## src/rtl/mem_access_unit.sv

```systemverilog
// mem_access_unit: RISC-V load/store sequencer in front of a word-wide RAM
// with a registered (one-cycle) read port. Loads extract and extend a byte,
// halfword or word lane; sub-word stores are done as read-modify-write
// because the RAM has no byte enables. The RAM read data arrives on mem_rd.
module mem_access_unit #(
    parameter int unsigned MEM_DEPTH = 128
) (
    input  logic        clk,
    input  logic        reset_n,
    input  logic        req,
    input  logic        is_store,
    input  logic [2:0]  funct3,
    input  logic [31:0] addr,
    input  logic [31:0] wdata,
    input  logic [31:0] mem_rd,
    output logic        busy,
    output logic        done,
    output logic        err,
    output logic [31:0] rdata,
    output logic        mem_we,
    output logic [31:0] mem_a,
    output logic [31:0] mem_wd
);

    typedef enum logic [2:0] {
        S_IDLE,
        S_READ,
        S_MERGE,
        S_WRITE,
        S_DONE,
        S_ERR
    } state_e;

    localparam logic [2:0] F3_B  = 3'b000;
    localparam logic [2:0] F3_H  = 3'b001;
    localparam logic [2:0] F3_W  = 3'b010;
    localparam logic [2:0] F3_BU = 3'b100;
    localparam logic [2:0] F3_HU = 3'b101;

    state_e      state_q, state_d;
    logic        is_store_q, is_store_d;
    logic [2:0]  funct3_q, funct3_d;
    logic [31:0] addr_q, addr_d;
    logic [15:0] wdata_q, wdata_d;
    logic [31:0] rdata_q, rdata_d;
    logic [31:0] mem_wd_q, mem_wd_d;

    logic        f3_illegal;
    logic        misaligned;
    logic        out_of_range;
    logic        req_err;

    logic [7:0]  lane_b;
    logic [15:0] lane_h;
    logic [31:0] load_val;
    logic [31:0] merged;

    // Classify the incoming request from the live inputs (used only in IDLE)
    always_comb begin
        f3_illegal = 1'b0;
        if (is_store) begin
            f3_illegal = !(funct3 inside {F3_B, F3_H, F3_W});
        end else begin
            f3_illegal = funct3 inside {3'b011, 3'b110, 3'b111};
        end
        misaligned = 1'b0;
        case (funct3[1:0])
            2'b01:   misaligned = addr[0];
            2'b10:   misaligned = (addr[1:0] != 2'b00);
            default: misaligned = 1'b0;
        endcase
        out_of_range = (addr >= 32'(MEM_DEPTH));
        req_err      = f3_illegal | misaligned | out_of_range;
    end

    // Lane extraction for loads and lane replacement for sub-word stores
    always_comb begin
        lane_b   = mem_rd[{addr_q[1:0], 3'b000} +: 8];
        lane_h   = mem_rd[{addr_q[1], 4'b0000} +: 16];
        load_val = mem_rd;
        case (funct3_q)
            F3_B:    load_val = {{24{lane_b[7]}}, lane_b};
            F3_BU:   load_val = {24'h000000, lane_b};
            F3_H:    load_val = {{16{lane_h[15]}}, lane_h};
            F3_HU:   load_val = {16'h0000, lane_h};
            default: load_val = mem_rd;
        endcase
        merged = mem_rd;
        if (funct3_q == F3_B) begin
            merged[{addr_q[1:0], 3'b000} +: 8] = wdata_q[7:0];
        end else begin
            merged[{addr_q[1], 4'b0000} +: 16] = wdata_q[15:0];
        end
    end

    // Next-state and datapath register updates
    always_comb begin
        state_d    = state_q;
        is_store_d = is_store_q;
        funct3_d   = funct3_q;
        addr_d     = addr_q;
        wdata_d    = wdata_q;
        rdata_d    = rdata_q;
        mem_wd_d   = mem_wd_q;
        case (state_q)
            S_IDLE: begin
                if (req) begin
                    is_store_d = is_store;
                    funct3_d   = funct3;
                    addr_d     = addr;
                    wdata_d    = wdata[15:0];
                    if (req_err) begin
                        state_d = S_ERR;
                    end else if (is_store && (funct3 == F3_W)) begin
                        // full-word store needs no read, data goes straight out
                        mem_wd_d = wdata;
                        state_d  = S_WRITE;
                    end else begin
                        state_d = S_READ;
                    end
                end
            end
            S_READ: begin
                state_d = S_MERGE;
            end
            S_MERGE: begin
                if (is_store_q) begin
                    mem_wd_d = merged;
                    state_d  = S_WRITE;
                end else begin
                    rdata_d = load_val;
                    state_d = S_DONE;
                end
            end
            S_WRITE: begin
                state_d = S_DONE;
            end
            S_DONE: begin
                state_d = S_IDLE;
            end
            S_ERR: begin
                state_d = S_IDLE;
            end
            default: begin
                state_d = S_IDLE;
            end
        endcase
    end

    // State and datapath registers, asynchronously cleared
    always_ff @(posedge clk or negedge reset_n) begin
        if (!reset_n) begin
            state_q    <= S_IDLE;
            is_store_q <= 1'b0;
            funct3_q   <= '0;
            addr_q     <= '0;
            wdata_q    <= '0;
            rdata_q    <= '0;
            mem_wd_q   <= '0;
        end else begin
            state_q    <= state_d;
            is_store_q <= is_store_d;
            funct3_q   <= funct3_d;
            addr_q     <= addr_d;
            wdata_q    <= wdata_d;
            rdata_q    <= rdata_d;
            mem_wd_q   <= mem_wd_d;
        end
    end

    // Outputs decoded from state so mem_we falls as soon as reset asserts
    always_comb begin
        busy   = (state_q != S_IDLE);
        done   = (state_q == S_DONE) || (state_q == S_ERR);
        err    = (state_q == S_ERR);
        mem_we = (state_q == S_WRITE);
        mem_a  = {addr_q[31:2], 2'b00};
        mem_wd = mem_wd_q;
        rdata  = rdata_q;
    end

endmodule

```

## config.mk

```make
export PLATFORM = asap7
export DESIGN_NAME = mem_access_unit
export DESIGN_NICKNAME = d
export VERILOG_FILES = /design/src/rtl/mem_access_unit.sv
export SDC_FILE = /design/constraint.sdc
export NUM_CORES = 1
export LEC_CHECK = 0
export BUFFER_PORTS_ARGS = -buffer_cell BUFx2_ASAP7_75t_R
export CORE_MARGIN = 0.75
export CORE_UTILIZATION = 30
export CORNER = WC
export DETAILED_ROUTE_END_ITERATION = 10
export GPL_TIMING_DRIVEN = 0
export PLACE_DENSITY_LB_ADDON = 0.12
export SYNTH_ARGS = -nofsm -noshare
export SYNTH_HDL_FRONTEND = slang
export SYNTH_SLANG_ARGS = --single-unit
```

## constraint.sdc

```tcl
# times in ps, capacitances in fF
create_clock -name clk -period 1200 [get_ports clk]
set_clock_uncertainty 15 [all_clocks]
set_input_delay 120 -clock clk [delete_from_list [all_inputs] [get_ports clk]]
set_output_delay 120 -clock clk [all_outputs]
set_load 3 [all_outputs]
```

== Word level (Yosys, flattened, before mapping) ==
Index checks and enable logic that the tools add are counted.
W data, S select, Z words.

* Shifts and indexed selects: 6
* $add $sub $neg: 2
* Reductions and logical operators: 14
* Order comparisons: 1
* Muxes and demuxes: 16
* Equality and inequality tests: 19
* Bitwise gates (word level): 3

{| class="wikitable"
|+ Operators by type and width
! operator !! number
|-
| $mux W32 || 5
|-
| $pmux W32 S4 || 1
|-
| $bwmux W32 || 2
|-
| $pmux W32 S2 || 1
|-
| $ge A32 B8 Y1 const B || 1
|-
| $shift A16 B7 Y32 const A || 1
|-
| $shift A8 B7 Y32 const A || 1
|-
| $shiftx A16 B7 Y32 || 1
|-
| $shiftx A32 B6 Y16 || 1
|-
| $shiftx A32 B6 Y8 || 1
|-
| $shiftx A8 B7 Y32 || 1
|-
| $eq A3 B3 Y1 const B || 6
|-
| $neg A5 Y7 || 2
|-
| $eq A3 B2 Y1 const B || 4
|-
| $pmux W3 S4 || 1
|-
| $eq A3 B1 Y1 const B || 3
|-
| $logic_not A3 Y1 || 3
|-
| $mux W3 || 3
|-
| $reduce_bool A3 Y1 || 3
|-
| $ne A2 B2 Y1 const B || 4
|-
| $reduce_and A5 Y1 || 1
|-
| $reduce_and A2 Y1 || 2
|-
| $reduce_bool A2 Y1 || 2
|-
| $eq A2 B1 Y1 const B || 1
|-
| 9 further kinds || 10
|}

* Flip-flop bits (word level): 119

== Longest topological paths before layout ==
Gate-level depths: netlist of the first run.

* Depth in word-level cells: 9
* Depth in mapped cells: 8
* Mapped depth without buffers: 5

== Least setup slack after synthesis of the first run ==
Ideal clock, no wire load.

* Path type: input port to flip-flop
* Start: in addr[18]
* End: reg mem_wd_q[18] (netlist: mem_wd[18])
* Arrival time: 452.4 ps
* Path slack: 698.6 ps
* Cell stages on the path: 6
* Path buffers: 1
* Library setup time: 33.9 ps
* Cell sequence: OR4x1 OR5x1 AOI211x1 AO21x1 BUFx3 AO21x2

* Longest elaborated chain between the ends: 4

{| class="wikitable"
|+ Ends and longest elaborated chain
! what !! line !! RTL
|-
| start: declaration || 13 || <nowiki>input logic [31:0] addr,</nowiki>
|-
| $ge A32 B8 Y1 || 72 || <nowiki>out_of_range = (addr >= 32'(MEM_DEPTH));</nowiki>
|-
| $or A1 B1 Y1 || 73 || <nowiki>req_err = f3_illegal | misaligned | out_of_range;</nowiki>
|-
| $ne A2 B2 Y1 (no line) || n/a ||
|-
| $reduce_and A5 Y1 (no line) || n/a ||
|-
| end signal: assignment || 167 || <nowiki>mem_wd_q <= mem_wd_d;</nowiki>
|-
| end: declaration || 46 || <nowiki>logic [31:0] mem_wd_q, mem_wd_d;</nowiki>
|}

Every way passes these cells.
A chain may end at the register's enable or synchronous reset.

== Worst setup path in the final report of the first run ==
* Start: reg state_q[1]
* End: out mem_we

* Longest elaborated chain between the ends: 1

{| class="wikitable"
|+ Ends and longest elaborated chain
! what !! line !! RTL
|-
| start: declaration || 40 || <nowiki>state_e state_q, state_d;</nowiki>
|-
| start signal: assignment || 161 || <nowiki>state_q <= state_d;</nowiki>
|-
| $eq A3 B2 Y1 || 176 || <nowiki>mem_we = (state_q == S_WRITE);</nowiki>
|-
| end: declaration || 20 || <nowiki>output logic mem_we,</nowiki>
|}

Every way passes these cells.

==> impl_metrics.py, run 1 <==
metrics = {
    "routing": {
        "drt_iter0_drc": 215,
        "m4_length_um": 254,
        "route.m3.wl_um": 1458,
        "drtPass1Iterations": 4,
        "drc": 0,
        "wl_um": 3141,
        "vias": 8667,
        "wire_per_inst_um": 2.448,
        "viasPerCell": 6.755,
        "m2_length_um": 1284,
        "ant_nets": 0,
    },
    "worst_hold_path": {
        "worstHoldStart": "addr[2]",
        "worstHoldPathType": "in -> reg",
        "whs_path_depth": 2,
    },
    "clock_tree": {
        "cts-root-buf": "BUFx4",
        "cts_made_buffers": 17,
        "cts.reportedPaths.clkPinSlew_ps": 24,
        "hold_buffers": 1,
        "clock_latency_ps": 127,
        "ctsHtreeMaxLevel": 4,
        "cts_tree": "built",
        "postCtsSetupRepairBufs": 0,
        "cts_sinks": 119,
        "clockBufferDepth": 2,
        "post_cts_resized": 0,
    },
    "global_route": {
        "grt_usage_pct": 9.324,
        "grt_pass1_vias": 8111,
        "grt_max_degree": 42,
        "grt_pass1_wl_um": 4617,
        "overflow": 0,
    },
    "logic_synthesis": {
        "synthAdderAreaFrac_pct": 0,
        "yosysSeqAreaShare_pct": 42.79,
        "yosys.area_share.simple_pct": 13.80,
        "synth_comb_area_leader": "compound AO/OA/AOI/OAI gates",
        "syn_avg_cell_area_um2": 0.1340,
        "syn-instance-count": 787,
        "ys_ff_latch": 119,
        "synth_area_um2": 105.4,
        "synthDistinctLibCells": 36,
        "ys_warn_count": 1,
        "synth_compound_gate_area_share_pct": 31.81,
        "yosys.area_share.xor_xnor_pct": 0,
    },
    "setup_path": {
        "cp_max_fo": 7,
        "rr_worst_depth": 6,
        "critPathCaptureType": "output pin",
        "r2r-start": "state_q[0]$_DFFE_PN0P_",
        "critPathKind": "reg -> out",
        "crit_start": "state_q[1]$_DFFE_PN0P_",
        "cp-start-kind": "register",
        "worstPathArrival_ps": 404,
        "crit_required_ps": 1065,
    },
    "die": {
        "die_x_um": 20.25,
        "dieArea_um2": 409.9,
        "rows": 69,
        "initial_utilization_pct": 30.20,
        "ios": 203,
        "die_y_um": 20.25,
        "core_area_um2": 349.1,
    },
    "finish": {
        "fin_nets": 1235,
        "multi_input_area_um2": 48.08,
        "area_delta_synth_final_pct": 28.54,
        "antenna_cells": 0,
        "fin_cells": 1283,
        "regArea_um2": 45.11,
        "final.fill_count": 1902,
        "drive_above_1_share_pct": 37.82,
    },
    "place": {
        "place_congestion": 0.5639,
        "io_buffers": 200,
        "dp_hpwl_um": 2488,
        "dp.cells": 1246,
    },
    "power": {
        "powerDensity_nw_per_um2": 4834,
        "total_power_mw": 0.6551,
        "p_leak_nw": 1277,
        "peakVddDrop_mv": 1.367,
    },
    "outcome": {
        "status": "finished clean",
    },
    "sta": {
        "setup_viol": 0,
        "fmax_mhz": 1855,
        "drv_slew": 0,
        "finalSetupTns_ps": 0,
        "period_share_pct": 44.93,
        "min_period_ps": 539.2,
        "tightest_slew_ps": 199.7,
        "rsz0062_at_grt": "false",
        "max_slew_margin_pct": 37.60,
        "hold_viol": 0,
    },
    "run": {
        "drv_cap": 0,
    },
}
[cells in the final DEF, fill, tap and decap left out, types with 11 or more instances in the layout]
cell type / instances
OAI21x1: 11
NOR2x1: 53
AOI22x1: 23
OR3x1: 16
BUFx2: 284
AOI211x1: 21
BUFx10: 19
DFFASRHQNx1: 119
AO21x2: 18
NAND2x1: 33
AO22x1: 12
INVx1: 123
OA211x2: 19
AOI21x1: 12
AO221x1: 17
TIEHIx1: 119
AO21x1: 113
AND2x2: 31
OA21x2: 28
AND3x1: 13
[path summary, 6_finish.rpt]
| check | slack, ps | to |
|---|---|---|
| min in group asynchronous | 24 | rdata[11]$_DFFE_PN0P_ |
| setup reg to reg | 675 | mem_wd[30]$_DFFE_PN0P_ |
| max in group asynchronous | 955 | mem_wd[23]$_DFFE_PN0P_ |
| hold reg to reg | 68 | rdata[1]$_DFFE_PN0P_ |
| setup / recovery | 661 | mem_we |
| hold / removal | 8 | addr_q[2]$_DFFE_PN0P_ |
[cell usage after synthesis]
cell         instances  area share (%)
OR3x1               16             1.3
OA211x2             19             2.1
NOR2x1              53             4.4
AO221x2              2            0.30
AOI211x1            21             3.5
AND2x2              31             2.6
AO221x1             17             2.4
OA22x2               2            0.28
AOI21x1             12             1.3
OR4x2                1            0.11
DFFASRHQNx1        119              43
TIELOx1              1           0.041
OA31x2               2            0.41
OR2x2                1           0.083
OA33x2               1            0.14
BUFx3                4            0.33
AO211x2              1            0.22
AO21x1             113             9.4
NAND2x1             33             2.7
NAND3x1              1            0.15
AO22x1              12             1.5
AND3x1              13             1.1
AO32x1               2            0.22
AOI22x1             23             3.2
OR4x1                8            0.77
BUFx6f               4            0.55
TIEHIx1              1           0.041
NOR3x1               1            0.15
OR5x1                2            0.22
OA21x2              28             2.7
AO21x2              18             1.7
INVx1              123             5.1
OAI21x1             11             1.2
AND4x1               2            0.19
BUFx2               80             5.5
OAI22x1              9             1.2
[final cells by class]
cell class / instances / share of cell area [%]
multi-input cells: 455 / 35.48
flip-flops and latches: 119 / 33.29
repair buffers: 207 / 11.64
plain buffers: 88 / 4.992
inverters: 123 / 3.970
tie cells: 121 / 3.905
well taps: 138 / 2.969
clock buffers: 20 / 2.937
clock inverters: 12 / 0.8176
[power breakdown]
part,internal [mW],total (mW),switching (mW)
Sequential,0.162,0.197,0.0342
Combinational,0.165,0.356,0.191
Clock,0.0584,0.102,0.0436
[worst max-delay path, stage by stage, from the launching register on]
cell and delay [ps]:
DFFASRHQNx1 118, INVx1 61, AND3x1 55, BUFx2 42
[through the flow]
stage	hold WS [ps]	util [%]	setup slack [ps]	instance area, um2
2_1_floorplan	64.14	-	698.6	110.6
3_3_place_gp	67.44	37.02	611.1	129.2
3_5_place_dp	68.41	37.26	610.4	130.1
4_1_cts	4.437	38.74	663.0	135.2
5_1_grt	0.5346	38.82	645.8	135.5
6_report	7.712	38.82	660.8	135.5
[metal layers]
layer  share of wire, %  global-route usage, %
M2                   41                  21.81
M3                   46                  17.53
M4                  8.1                  3.439
M5                  4.5                  3.114
M6                    0                      0
M7                    0                      0
[sequential cells by signal (all words and copies together), names as in the netlist]
name,cells
addr_q,32
funct3_q,3
is_store_q,1
wdata_q,16
mem_wd,32
state_q,3
rdata,32
[kinds of logic (layout without fill, tap and decap cells)]
| kind of cell | count (synthesis) | count (layout) |
|---|---|---|
| AOI/OAI and AO/OA | 293 | 293 |
| buffers and inverters | 211 | 450 |
| and+or+nand+nor | 162 | 162 |
| DFF | 119 | 119 |
| other | 2 | 121 |
(Power assumes the default switching activity.)
==> inputs of run 2 (changes only) <==
Clock period 1200 ps to 560 ps, I/O delays scaled along.
==> impl_metrics.py, run 2 (same netlist as run 1, synthesis figures left out) <==
metrics = {
    "setup_path": {
        "rr_endpoint": "mem_wd[30]$_DFFE_PN0P_",
        "crit_required_ps": 637,
        "max_stage_delay_ps": 110,
        "cp_max_fo": 10,
        "cp_cell_sequence": "NAND2x1 > OR5x1 > AOI211x1 > AO21x1 > BUFx3 > AO21x2",
        "worstPathArrival_ps": 600,
        "r2r-start": "state_q[0]$_DFFE_PN0P_",
        "rr_worst_depth": 6,
        "crit_start": "state_q[0]$_DFFE_PN0P_",
        "critPathCaptureType": "register",
        "endpoint": "mem_wd[30]$_DFFE_PN0P_",
        "critPathKind": "reg -> reg",
        "rrSetupSlack_ps": 37,
        "cp_slowest_cell": "DFFASRHQNx1",
        "cp-start-kind": "register",
    },
    "routing": {
        "drc": 0,
        "drtPass1Iterations": 4,
        "drt_iter0_drc": 250,
        "viasPerCell": 6.417,
        "wire_per_inst_um": 2.187,
        "m2_length_um": 1308,
        "ant_nets": 0,
        "m4_length_um": 264,
        "wl_um": 3280,
        "vias": 9625,
        "route.m3.wl_um": 1602,
    },
    "clock_tree": {
        "cts.reportedPaths.clkPinSlew_ps": 23,
        "cts-root-buf": "BUFx4",
        "ctsHtreeMaxLevel": 4,
        "clockBufferDepth": 2,
        "clock_latency_ps": 128,
        "cts_tree": "built",
        "cts_sinks": 119,
        "cts_made_buffers": 17,
    },
    "sta": {
        "setup_viol": 0,
        "rsz0062_at_grt": "false",
        "drv_slew": 0,
        "max_slew_margin_pct": 38.03,
        "fmax_mhz": 1911,
        "hold_viol": 0,
        "finalSetupTns_ps": 0,
        "min_period_ps": 523.2,
        "period_share_pct": 93.42,
        "whs_ps": 3.712,
        "tightest_slew_ps": 198.3,
    },
    "run": {
        "drv_cap": 0,
    },
    "global_route": {
        "grt_pass1_wl_um": 4940,
        "grt_pass1_vias": 9140,
        "overflow": 0,
        "grt_usage_pct": 9.784,
        "grt_max_degree": 42,
    },
    "worst_hold_path": {
        "worstHoldPathType": "in -> reg",
    },
    "finish": {
        "area_delta_synth_final_pct": 43.62,
        "drive_above_1_share_pct": 47.72,
        "layout_commonest_cell": "BUFx2",
        "fin_area_um2": 151.4,
        "antenna_cells": 0,
        "fin_nets": 1452,
        "final_cell_mix": "BUFx2 (500), INVx1 (123), DFFASRHQNx1 (119), TIEHIx1 (119), AO21x1 (113)",
    },
    "die": {
        "die_x_um": 20.25,
        "core_area_um2": 349.1,
        "initial_utilization_pct": 30.20,
        "dieArea_um2": 409.9,
        "rows": 69,
        "ios": 203,
        "die_y_um": 20.25,
    },
    "power": {
        "pwr-share-comb_pct": 56.2,
        "pwr-share-seq_pct": 28.9,
        "powerDensity_nw_per_um2": 9651,
        "p_clk_share_pct": 15.0,
        "switching_share_pct": 40.49,
        "total_power_mw": 1.461,
        "peakVddDrop_mv": 2.968,
        "p_switching_mw": 0.5916,
        "p_leak_nw": 1489,
        "internal_power_mw": 0.8682,
    },
    "place": {
        "dp_hpwl_um": 2488,
        "place_congestion": 0.5639,
        "io_buffers": 200,
        "dpl_cell_area_um2": 130.1,
    },
    "outcome": {
        "status": "finished clean",
    },
}
[run 2: cell types whose count changed in the layout (fill, tap and decap cells not counted)]
cell    delta
BUFx2    +216
BUFx6f     +1
[run 2: how the worst min path moves through the flow]
| stage | startpoint | end | slack [ps] | cells after the start |
|---|---|---|---|---|
| finish | wdata[15] | wdata_q[15]$_DFFE_PN0P_ | 4 | 4 |
| global route | wdata[4] | wdata_q[4]$_DFFE_PN0P_ | -0.4 | 4 |
| CTS | wdata[5] | wdata_q[5]$_DFFE_PN0P_ | 0.3 | 4 |
| detailed placement | reset_n | rdata[10]$_DFFE_PN0P_ | 55 | 1 |
| global placement | rdata[2]$_DFFE_PN0P_ | rdata[2]$_DFFE_PN0P_ | 67 | 1 |
| floorplan | reset_n | addr_q[0]$_DFFE_PN0P_ | 13 | 0 |
[run 2: per-layer routing]
layer	vias up	share of wire [%]	track usage [%]
M3	547	49	19.63
M7	-	0	0
M2	5297	40	22.38
M1	3648	-	-
M5	0	3.2	2.460
M4	133	8.0	3.335
M6	0	0	0
[run 2: what timing repair did]
item / CTS / global route
setup buffers: 0 / 0
hold buffers: 205 / 17
setup endpoints to repair: 0 / 0
endpoints found under the hold margin: 181 / 18
[run 2: power by group through the flow]
stage          clock, mW  combinational (mW)  sequential, mW
2_1_floorplan          0               0.584           0.414
3_3_place_gp           0               0.761           0.427
3_5_place_dp           0               0.764           0.426
4_1_cts            0.222               0.821           0.423
5_1_grt            0.229               0.863           0.429
6_report           0.219               0.821           0.422
[run 2: cell type report]
class / count / area (um2)
clock buffer: 20 / 3.980
multi-input combinational: 455 / 48.08
timing repair buffer: 424 / 31.67
inverter: 123 / 5.380
tie: 121 / 5.293
sequential: 119 / 45.11
fill: 1950 / 197.7
clock inverter: 12 / 1.108
tap: 138 / 4.024
buffer: 88 / 6.765
[run 2: worst max-delay path, delay by kind of cell (launching register included)]
family | cells | cell delay, ps
buffers and inverters | 1 | 44
DFF | 1 | 110
and+or+nand+nor | 2 | 124
AOI/OAI and AO/OA | 3 | 191
[run 2: metrics by stage]
stage / cells / utilization, % / setup slack [ps]
after floorplan: 906 / - / 105.0
after detailed placement: 1246 / 37.26 / 34.41
final: 1500 / 43.37 / 36.83
after global placement: 1244 / 37.02 / 35.10
after CTS: 1483 / 43.02 / 40.32
after global routing: 1500 / 43.37 / 16.83
==> inputs of run 3 (changes only) <==
Settings changed: ABC_AREA set to 1.
==> impl_metrics.py, run 3 <==
metrics = {
    "routing": {
        "wire_per_inst_um": 2.324,
        "drtPass1Iterations": 6,
        "ant_nets": 0,
        "vias": 10610,
        "drt_iter0_drc": 210,
        "wl_um": 3800,
        "drc": 0,
        "viasPerCell": 6.489,
    },
    "logic_synthesis": {
        "synth_area_um2": 116.5,
        "yosysMostFrequentCell": "INVx1",
        "synth_top_cell_by_area": "DFFASRHQNx1",
        "ys_ff_latch": 119,
        "ys_warn_count": 1,
        "synthDistinctLibCells": 36,
        "async_reset_ff_share_pct": 100.0,
        "synthTopCellsByCount": "INVx1 (141), DFFASRHQNx1 (119), AO21x1 (111)",
        "yosysSeqAreaShare_pct": 38.73,
        "synth_top_area_share_pct": 38.73,
        "syn_avg_cell_area_um2": 0.1260,
        "syn-instance-count": 924,
        "ys.flop_type": "DFFASRHQNx1",
        "synth_area_leaders": "DFFASRHQNx1 (39%), AO21x1 (8.3%), AOI22x1 (7.5%), OAI21x1 (6.8%), NOR2x1 (6.5%)",
    },
    "place": {
        "dp_hpwl_um": 2941,
        "dp.cells": 1389,
        "place_congestion": 0.5931,
        "dpl_cell_area_um2": 141.4,
        "io_buffers": 200,
    },
    "setup_path": {
        "crit_top_cell": "BUFx2",
        "cp_max_fo": 10,
        "cp_cell_sequence": "INVx1 > BUFx2 > BUFx2 > BUFx3 > AOI22x1 > BUFx2 > AOI22x1 > BUFx2",
        "max_stage_delay_ps": 125,
        "cp-start-kind": "register",
        "crit_required_ps": 638,
        "worstPathArrival_ps": 621,
        "critPathKind": "reg -> reg",
        "critPathCaptureType": "register",
        "cp_slowest_cell": "DFFASRHQNx1",
    },
    "finish": {
        "fin_cells": 1635,
        "antenna_cells": 0,
        "fin_area_um2": 162.3,
        "drive_above_1_share_pct": 42.19,
        "area_delta_synth_final_pct": 39.32,
        "final_cell_mix": "BUFx2 (497), INVx1 (141), DFFASRHQNx1 (119), TIEHIx1 (119), AO21x1 (111)",
        "final.fill_count": 2191,
        "regArea_um2": 45.11,
        "fin_nets": 1581,
        "multi_input_area_um2": 57.21,
        "layout_commonest_cell": "BUFx2",
    },
    "sta": {
        "period_share_pct": 96.96,
        "max_slew_margin_pct": 37.28,
        "hold_viol": 0,
        "drv_slew": 0,
        "rsz0062_at_grt": "false",
        "tightest_slew_ps": 200.7,
        "finalSetupTns_ps": 0,
        "min_period_ps": 543.0,
        "fmax_mhz": 1842,
        "setup_viol": 0,
    },
    "run": {
        "drv_cap": 0,
    },
    "global_route": {
        "overflow": 0,
        "grt_pass1_vias": 10060,
        "grt_max_degree": 54,
        "grt_usage_pct": 10.23,
        "grt_pass1_wl_um": 5646,
    },
    "worst_hold_path": {
        "worstHoldPathType": "in -> reg",
    },
    "die": {
        "dieArea_um2": 449.6,
        "ios": 203,
        "die_x_um": 21.20,
        "core_area_um2": 382.1,
        "rows": 72,
        "die_y_um": 21.20,
        "initial_utilization_pct": 30.48,
    },
    "clock_tree": {
        "clockBufferDepth": 2,
        "cts.reportedPaths.clkPinSlew_ps": 21,
        "cts_tree": "built",
        "cts-root-buf": "BUFx4",
        "postCtsSetupRepairBufs": 0,
        "cts_sinks": 119,
        "cts_made_buffers": 17,
        "clock_latency_ps": 127,
        "ctsHtreeMaxLevel": 4,
    },
    "power": {
        "powerDensity_nw_per_um2": 9483,
        "peakVddDrop_mv": 2.226,
        "total_power_mw": 1.539,
        "p_leak_nw": 1671,
    },
    "outcome": {
        "status": "finished clean",
    },
}
-- run 3: cell types whose count changed after synthesis, sizes merged, moves of 21 or more --
cell / delta
AND3: +56
AOI211: -21
AOI22: +37
INV: +22
NOR2: +35
OA21: +22
OAI21: +57
-- run 3: cells by family after synthesis --
kind of cell | count (synthesis) | share of synthesized area [%]
flip-flops | 119 | 38.73
other | 2 | 0.07511
AND/OR/NAND/NOR | 247 | 18.98
buffers and inverters | 241 | 12.07
AO/OA/AOI/OAI | 315 | 30.15
-- run 3: power by group --
part / internal, mW / total (mW) / switching, mW
clock: 0.141 / 0.224 / 0.0838
sequential: 0.329 / 0.385 / 0.0565
combinational: 0.389 / 0.929 / 0.539
total: 0.858 / 1.54 / 0.679
-- run 3: metrics by stage --
stage / setup WS (ps) / util (%) / hold WS (ps)
after floorplan: 120.2 / - / 12.75
after global placement: 54.51 / 36.76 / 68.82
after detailed placement: 54.65 / 37.00 / 45.33
after CTS: 26.32 / 42.31 / 0.02028
after global routing: 5.586 / 42.46 / 0.4950
final: 17.00 / 42.46 / 8.414
-- run 3: final cells by class --
type | instances | share of cell area (%)
clock buffer | 27 | 3.001
multi-input combinational | 562 | 35.26
inverter | 145 | 3.999
clock inverter | 5 | 0.2426
sequential | 119 | 27.80
tie | 121 | 3.262
timing repair buffer | 416 | 19.18
tap | 144 | 2.588
buffer | 96 | 4.663
-- run 3: worst paths after layout --
check | start | end | slack (ps) | depth (start not counted)
setup / recovery | funct3_q[1]$_DFFE_PN0P_ | rdata[2]$_DFFE_PN0P_ | 17 | 8
hold / removal | wdata[31] | mem_wd[31]$_DFFE_PN0P_ | 8 | 5
setup reg to reg | funct3_q[1]$_DFFE_PN0P_ | rdata[2]$_DFFE_PN0P_ | 17 | 8
hold reg to reg | rdata[15]$_DFFE_PN0P_ | rdata[15]$_DFFE_PN0P_ | 68 | 1
max in group asynchronous | reset_n | rdata[22]$_DFFE_PN0P_ | 346 | 5
min in group asynchronous | reset_n | addr_q[2]$_DFFE_PN0P_ | 18 | 4
-- run 3: timing repair --
item / in CTS / in global routing
endpoints found under the hold margin: 237 / 8
resized for setup: 0 / 0
hold buffers: 206 / 8
endpoints found under the setup margin: 0 / 0
-- run 3: per-layer routing --
layer	up-vias	global-route usage [%]	routed length, um
M1	4030	-	-
M2	5876	23.01	1521
M3	576	21.39	1908
M4	128	2.831	268
M5	0	2.434	101
M6	0	0	0
M7	-	0	0
-- run 3: worst max-delay path, delay by kind of cell (launching register included) --
family / cells / cell delay, ps
AOI/OAI and AO/OA: 2 / 42
DFF: 1 / 125
buffers and inverters: 6 / 323
